===== src/rtl/fir_filter_time_mux.sv =====
// Time-multiplexed FIR: one multiplier and one accumulator adder walk the taps one per cycle.
// Define FIR_OUTPUT_SATURATE_EN to clip the result to OUT_W and flag Overflow; otherwise the result wraps.
`default_nettype none

module fir_filter_time_mux #(
  parameter int DATA_W = 8,
  parameter int COEF_W = 8,
  parameter int TAPS   = 10,
  parameter int OUT_W  = 16
) (
  input  logic                     Clk,
  input  logic                     Reset,
  input  logic signed [DATA_W-1:0] InputData,
  input  logic                     InputValid,
  output logic                     InputReady,
  input  logic [$clog2(TAPS)-1:0]  CoefficientIndex,
  input  logic signed [COEF_W-1:0] NewCoefficientValue,
  input  logic                     CoefficientWriteEnable,
  output logic signed [OUT_W-1:0]  FilteredOutput,
  output logic                     OutputValid,
  output logic                     Overflow
);

  localparam int IDX_W  = $clog2(TAPS);
  localparam int PROD_W = DATA_W + COEF_W;
  localparam int ACC_W  = PROD_W + IDX_W;
  localparam logic [IDX_W-1:0] LAST_TAP = IDX_W'(TAPS - 1);

`ifdef FIR_OUTPUT_SATURATE_EN
  localparam int EXT_W = (ACC_W > OUT_W) ? ACC_W : OUT_W;
  localparam logic signed [EXT_W-1:0] SAT_MAX = {{(EXT_W-OUT_W+1){1'b0}}, {(OUT_W-1){1'b1}}};
  localparam logic signed [EXT_W-1:0] SAT_MIN = {{(EXT_W-OUT_W+1){1'b1}}, {(OUT_W-1){1'b0}}};
`endif

  typedef enum logic {
    IDLE,
    MAC
  } state_t;

  // Returns {overflow, result} for a full-precision accumulator sum.
  function automatic logic [OUT_W:0] convert(input logic signed [ACC_W-1:0] s);
`ifdef FIR_OUTPUT_SATURATE_EN
    logic signed [EXT_W-1:0] e;
    e = EXT_W'(s);
    if (e > SAT_MAX) return {1'b1, SAT_MAX[OUT_W-1:0]};
    if (e < SAT_MIN) return {1'b1, SAT_MIN[OUT_W-1:0]};
    return {1'b0, e[OUT_W-1:0]};
`else
    return {1'b0, OUT_W'(s)};
`endif
  endfunction

  state_t                     state_q;
  logic [IDX_W-1:0]           cnt_q;
  logic signed [ACC_W-1:0]    acc_q;
  logic signed [DATA_W-1:0]   x_q [TAPS];
  logic signed [COEF_W-1:0]   c_q [TAPS];
  logic signed [OUT_W-1:0]    out_q;
  logic                       vld_q;
  logic                       ovf_q;

  logic signed [PROD_W-1:0]   xa_d;
  logic signed [PROD_W-1:0]   ca_d;
  logic signed [PROD_W-1:0]   prod_d;
  logic signed [ACC_W-1:0]    sum_d;
  logic [OUT_W:0]             conv_d;
  logic                       wr_ok_d;

  // Single shared multiply-accumulate, steered by the tap counter.
  always_comb begin
    xa_d    = PROD_W'(x_q[cnt_q]);
    ca_d    = PROD_W'(c_q[cnt_q]);
    prod_d  = xa_d * ca_d;
    sum_d   = acc_q + ACC_W'(prod_d);
    conv_d  = convert(sum_d);
    wr_ok_d = CoefficientWriteEnable && (int'(CoefficientIndex) < TAPS);
  end

  always_ff @(posedge Clk or posedge Reset) begin
    if (Reset) begin
      state_q <= IDLE;
      cnt_q   <= '0;
      acc_q   <= '0;
      out_q   <= '0;
      vld_q   <= 1'b0;
      ovf_q   <= 1'b0;
      for (int k = 0; k < TAPS; k++) begin
        x_q[k] <= '0;
        c_q[k] <= '0;
      end
    end else begin
      vld_q <= 1'b0;
      case (state_q)
        IDLE: begin
          // A write landing with an accepted sample is seen by that sample's computation.
          if (wr_ok_d) c_q[CoefficientIndex] <= NewCoefficientValue;
          if (InputValid) begin
            x_q[0] <= InputData;
            for (int k = 1; k < TAPS; k++) x_q[k] <= x_q[k-1];
            acc_q   <= '0;
            cnt_q   <= '0;
            state_q <= MAC;
          end
        end
        MAC: begin
          acc_q <= sum_d;
          if (cnt_q == LAST_TAP) begin
            out_q   <= conv_d[OUT_W-1:0];
            ovf_q   <= conv_d[OUT_W];
            vld_q   <= 1'b1;
            state_q <= IDLE;
          end else begin
            cnt_q <= cnt_q + 1'b1;
          end
        end
        default: state_q <= IDLE;
      endcase
    end
  end

  assign InputReady     = (state_q == IDLE);
  assign FilteredOutput = out_q;
  assign OutputValid    = vld_q;
  assign Overflow       = ovf_q;

endmodule

`default_nettype wire

===== config.mk =====
export PLATFORM = asap7
export DESIGN_NAME = fir_filter_time_mux
export DESIGN_NICKNAME = d
export VERILOG_FILES = /design/src/rtl/fir_filter_time_mux.sv
export SDC_FILE = /design/constraint.sdc
export NUM_CORES = 1
export LEC_CHECK = 0
export ABC_AREA = 1
export BUFFER_PORTS_ARGS = -buffer_cell BUFx2_ASAP7_75t_R
export CORE_MARGIN = 1
export CORE_UTILIZATION = 63
export CORNER = TC
export DETAILED_ROUTE_END_ITERATION = 6
export GPL_TIMING_DRIVEN = 0
export PLACE_DENSITY = 0.95
export SYNTH_ARGS = -nofsm -noshare
export SYNTH_HDL_FRONTEND = slang
export SYNTH_SLANG_ARGS = --single-unit

===== constraint.sdc =====
# times in ps, capacitances in fF
create_clock -name Clk -period 1017 [get_ports Clk]
set_input_delay 50.85 -clock Clk [delete_from_list [all_inputs] [get_ports Clk]]
set_output_delay 50.85 -clock Clk [all_outputs]
set_load 1 [all_outputs]

==> metrics.md, run 1 <==
| Metric | Value |
|---|---|
| Status | finished clean |
| Fmax | 1.02 GHz |
| I/O Pins | 43 |
| Sequential-to-total area share from yosys stat | between 30% and 40% |
| Post-synthesis cell count | 1,411 |
| WL/cell | approximately 2.3 µm |
| CP Data Required Time | 1085 ps |
| Asr flop ratio synth | 100% |
| Distinct cells, synth | 46 |
| Top FF cell, synth | DFFASRHQNx1 |
| Yosys top cell by area | DFFASRHQNx1 |
| Final WL | 4.13 mm |
| Final setup fails | 0 |
| CP max stage delay | 65 ps |
| Setup Slack @ Placement | -22.6 ps |
| Most area-consuming cells after synthesis | DFFASRHQNx1 40%, AO21x1 10%, NOR2x1 9.1% |
| Clock network latency to the later pin of the worst-skew pair | 92 ps |
| Final min period | 983 ps |
| Clk buf depth | 2 |
| PnR worst setup slack | 34.4 ps |
| H-tree levels | 4 |
| Vias per cell | about 7.4 |
| Final Hold Viols | 0 |
| Gr usage total | 13.9% |
| Clock transition at path regs | 19 ps |
| Wl on M2 | between 1 and 1.5 mm |
| Antenna-violating nets left | 0 |
| Hold WC Path Type | input pin to register |
| CP max stage cell | FAx1 |
| Area of the core | between 200 and 300 µm² |
| Share of cells above drive strength 1 | between 20 and 25% |
| CP max FO | 10 |
| Tcrit/Tclk final | 96.6% |
| Die height | approximately 19 µm |
| Area Growth Syn to Fin | 13.0% |
| First-pass GRT wire length | between 6 and 7 mm |
| Top-count cell post-synth | AO21x1 |
| Critical path type | register to register |
| HPWL after detailed placement | 2.96 mm |
| Adder-cell share of the synthesized area | 6.49% |
| Syn_area_per_cell | 0.134 µm² |
| GP Congestion | about 0.6 |
| Relative slew slack | 61.4% |
| Starting Density | roughly 65% |
| Max-slew violation count | 0 |
| Yosys warns | 1 |
| Kind of start point of the critical path | register |
| Cts bufs inserted | 17 |
| Critical Path AT | 1050 ps |
| M3 wire length | 2.20 mm |
| Crit. End Element | register |
| Top post-synthesis cells by count | 221 x AO21x1, 198 x DFFASRHQNx1, 198 x NOR2x1, 191 x INVx1, 81 x NAND2x1 |
| Xor/xnor cell area share of the yosys netlist | 4.36% |
| CTS tree | done |
| # fillers | 1,258 |
| FP Rows | 63 |
| CTS root buf | BUFx4 |
| IO Port Bufs | 32 |
| CP most frequent cell | AO21x1 |
| Slew @ Worst Pin | 124 ps |
| Via count | ~13,000 |
| Yosys top cell area share | 39.6% |
| Final Net Count | approximately 1,800 |
| Pin count of the biggest net entering global routing | 62 |
| Pre-antenna DRT Iters | 4 |
| Number of global-route vias before repair | between 10,000 and 15,000 |
| Unrepaired setup endpoints after global routing | false |
| Die width | between 15 and 20 µm |
| Post-synthesis compound-gate area fraction | 20.5% |
| Wire length on M4 | 697 µm |
| Total gr overflow | 0 |
| Full die area | 375 µm² |
| Largest family of logic cells by synthesized area | compound AO/OA/AOI/OAI gates |
| Antenna Cells | 0 |
| Post-synthesis simple-gate area fraction | 19.5% |
| Post-synthesis cell area | 190 µm² |
| Final Skew | 9.02 ps |
| Initial DRC count | ~320 |
| Max Cap Violations | 0 |
| #FFs+latches synth | 198 |
| Clock Sinks | 198 |
| Drc violations | 0 |
==> per-layer routing <==
layer / share of wire, % / global-route usage [%]
M4: 17 / 3.66
M6: 0 / 0
M5: 2.1 / 2.51
M3: 53 / 30.1
M2: 28 / 31.4
M7: 0 / 0
==> cells by family (layout without fill, tap and decap cells) <==
logic type               after synthesis  in the layout
XOR/XNOR                              51             51
buffers and inverters                296            389
AND/OR/NAND/NOR                      412            412
flip-flops                           198            198
AO/OA/AOI/OAI                        391            391
other                                  2            199
adder cells (fa/ha/maj)               61             61
==> cell type report <==
cell class                 count  area (µm²)  share of cell area, %
buffer                        96        9.07                   4.23
tie                          199        8.70                   4.06
tap                          126        3.67                   1.71
multi-input combinational    915        96.6                   45.1
sequential                   198        75.1                   35.0
clock inverter                12        2.84                   1.33
clock buffer                  20        3.69                   1.72
timing repair buffer          62        5.74                   2.68
inverter                     199        8.94                   4.17
==> path summary, 6_finish.rpt <==
kind                              to         start  slack, ps  depth (start not counted)
min in group asynchronous    x_q[77]         Reset         11                          4
max reg2reg                acc_q[15]      cnt_q[0]         34                         30
min reg2reg                  x_q[69]       x_q[69]         62                          1
min                          x_q[74]  InputData[2]          7                          4
max                        acc_q[15]      cnt_q[0]         34                         30
max in group asynchronous    c_q[75]         Reset        879                          5
==> stage by stage <==
stage	TNS [ps]	hold WS, ps	cell area (µm²)	utilization (%)	cells
global route	0	4.19	214	72.9	1827
global placement	-4.81	61.1	204	69.5	1766
CTS	0	4.30	214	72.8	1824
finish	0	7.38	214	72.9	1827
detailed placement	-42.6	61.2	206	70.0	1769
floorplan	0	58.7	198	-	1608
==> critical path, delay by kind of cell, from the launching register on <==
kind,cells,cell delay (ps)
flip-flops,1,61
AO/OA/AOI/OAI,9,239
AND/OR/NAND/NOR,3,63
adder cells (fa/ha/maj),5,256
buffers and inverters,11,273
XOR/XNOR,2,58
==> layout by cell type (no fill, tap or decap), types with 4 or more instances in the layout <==
cell,instances
AO32x1,13
NAND2x1,81
AND3x1,47
OAI22x1,5
AO21x1,221
BUFx10,16
BUFx12f,6
NOR2x1,198
BUFx3,12
NAND2x2,4
NOR2x2,4
OA211x2,14
OAI21x1,34
XNOR2x2,6
XOR2x1,4
DFFASRHQNx1,198
OA21x2,48
AND2x2,50
BUFx6f,8
INVx2,5
BUFx4f,7
TIEHIx1,198
INVx1,190
BUFx2,124
FAx1,59
XOR2x2,39
AOI21x1,46
OR3x1,13
==> sequential cells by signal, summed over array words and instances (netlist names) <==
register / flops
FilteredOutput: 16
OutputValid: 1
acc_q: 16
c_q: 80
cnt_q: 4
state_q: 1
x_q: 80
==> repair_timing <==
action | in CTS | in global routing
resized for setup | 0 | 3
setup endpoints to repair | 2 | 2
endpoints found under the hold margin | 104 | 0
pin swaps | 1 | 5
setup buffers | 1 | 4
hold buffers | 22 | 0
Power of run 1 is not shown: default switching activity piles up to over one toggle a cycle in this logic, so the estimate is an artifact.
==> run 2, diff against run 1 <==
--- a/config.mk
+++ b/config.mk
@@ -12,6 +12,7 @@
 export CORNER = TC
 export DETAILED_ROUTE_END_ITERATION = 6
 export GPL_TIMING_DRIVEN = 0
+export HOLD_SLACK_MARGIN = 8.0
 export PLACE_DENSITY = 0.95
 export SYNTH_ARGS = -nofsm -noshare
 export SYNTH_HDL_FRONTEND = slang
==> metrics.md, run 2 (synthesized netlist as in run 1, its figures left out) <==
| Metric | Value |
|---|---|
| First-pass GRT wire length | 6.51 mm (about the same) |
| Worst hold path depth | 3 (-1) |
| I/O Pins | 43 (unchanged) |
| Unrepaired setup endpoints after global routing | false |
| Starting Density | 64.5% (unchanged) |
| Clock transition at path regs | 19 ps (about the same) |
| Pre-antenna DRT Iters | 4 (unchanged) |
| FP Rows | 63 (unchanged) |
| CP max stage delay | 65 ps (about the same) |
| Via count | 13,500 (+0.20%) |
| Final Skew | 10.2 ps (+1.21 ps) |
| Number of global-route vias before repair | 12,500 (+0.072%) |
| Final min period | 981 ps (-1.48 ps) |
| Area Growth Syn to Fin | 13.1% |
| CP max stage cell | FAx1 |
| Non-Filler Instances | 1,831 (+0.22%) |
| Most common cell after layout, fill and taps aside | AO21x1 |
| Share of cells above drive strength 1 | 22.2% (+0.18 points) |
| Die height | 19.4 µm (unchanged) |
| Post-DP Area | 206 µm² (unchanged) |
| Hold WC Path Type | input pin to register |
| Clk buf depth | 2 (unchanged) |
| CP Data Required Time | 1085 ps (about the same) |
| GP Congestion | 0.611 (unchanged) |
| M3 usage | 30.1% (+0.033 points) |
| Top Registers | c_q x80, x_q x80 |
| Full die area | 375 µm² (unchanged) |
| Cts bufs inserted | 17 (unchanged) |
| Register cell area after layout | 75.1 µm² (unchanged) |
| Antenna Cells | 0 (unchanged) |
| Initial DRC count | 359 (+14%) |
| Crit. End Element | register |
| Fmax | 1.02 GHz (+0.15%) |
| Antenna-violating nets left | 0 (unchanged) |
| WL/cell | 2.25 µm (-0.17%) |
| Relative slew slack | 61.7% (+0.31 points) |
| HPWL after detailed placement | 2.96 mm (unchanged) |
| Status | finished clean |
| R2R depth | 30 (unchanged) |
| Footprint of the multi-input gates | 96.6 µm² (unchanged) |
| CTS tree | done |
| H-tree levels | 4 (unchanged) |
| Inst Count DP | 1,769 (unchanged) |
| CP most frequent cell | AO21x1 |
| GRT M2 Usage | 31.4% (about the same) |
| Tcrit/Tclk final | 96.5% (-0.15 points) |
| # fillers | 1,262 (+0.32%) |
| Max-slew violation count | 0 (unchanged) |
| Final Net Count | 1,775 (+0.23%) |
| Critical Path AT | 1049 ps (about the same) |
| Final setup fails | 0 (unchanged) |
| Gr usage total | 13.9% (about the same) |
| Max Cap Violations | 0 (unchanged) |
| M4 global-route usage | 3.66% (unchanged) |
| Final Hold Viols | 0 (unchanged) |
| Area of the core | 294 µm² (unchanged) |
| Critical path type | register to register |
| Total gr overflow | 0 (unchanged) |
| Fin area | 215 µm² (+0.14%) |
| Clock network latency to the later pin of the worst-skew pair | 93 ps (about the same) |
| Commonest non-fill, non-tap cells in the layout | 221 x AO21x1, 198 x DFFASRHQNx1, 198 x TIEHIx1, 198 x NOR2x1, 190 x INVx1 |
| CTS root buf | BUFx4 |
| Pin count of the biggest net entering global routing | 62 (unchanged) |
| Slew @ Worst Pin | 123 ps (-0.981 ps) |
| Worst hold slack | 10.8 ps (+3.38 ps) |
| CP max FO | 10 (unchanged) |
| Final WL | 4.13 mm (about the same) |
| Final core occ | 73.0% (+0.099 points) |
| Kind of start point of the critical path | register |
| Clock Sinks | 198 (unchanged) |
| Drc violations | 0 (unchanged) |
| Vias per cell | 7.36 (about the same) |
| IO Port Bufs | 32 (unchanged) |
| Gr busiest metal | M2 |
| Die width | 19.4 µm (unchanged) |
-- run 2: worst paths after layout --
kind	start	endpoint	slack (ps)
min	InputValid	x_q[74]	11
min reg2reg	x_q[68]	x_q[68]	62
max in group asynchronous	Reset	acc_q[8]	879
max reg2reg	cnt_q[0]	acc_q[15]	36
max	cnt_q[0]	acc_q[15]	36
min in group asynchronous	Reset	x_q[77]	11
-- run 2: metal layers --
metal | wire, µm | up-vias
M1 | - | 4707
M6 | 0 | 0
M5 | 88 | 2
M3 | 2200 | 1304
M2 | 1140 | 7342
M7 | 0 | -
M4 | 691 | 113
-- run 2: cell type report --
cell class | instances | share of cell area (%)
inverter | 199 | 4.16
clock buffer | 20 | 1.72
clock inverter | 12 | 1.32
tap | 126 | 1.71
timing repair buffer | 66 | 2.81
multi-input combinational | 915 | 45.0
sequential | 198 | 35.0
tie | 199 | 4.06
buffer | 96 | 4.23
-- run 2: metrics by stage --
stage,TNS [ps],setup WS (ps)
6_report,0,35.9
2_1_floorplan,0,70.0
3_5_place_dp,-42.6,-22.6
3_3_place_gp,-4.81,-4.10
4_1_cts,0,0.433
5_1_grt,0,1.82
-- run 2: critical path, delay by kind of cell, from the launching register on --
family                     cells  cell delay [ps]
xor gates and xnor gates       2               58
AOI/OAI and AO/OA              9              239
adders and majority gates      5              256
DFF                            1               61
buffers and inverters         11              272
and+or+nand+nor                3               63
-- run 2: timing repair --
action                     CTS  global route
setup buffers                1             4
resized for setup            0             3
pin swaps                    1             5
hold endpoints to repair   129             0
setup endpoints to repair    2             2
hold buffers                26             0
Power of run 2 is left out for the same reason.
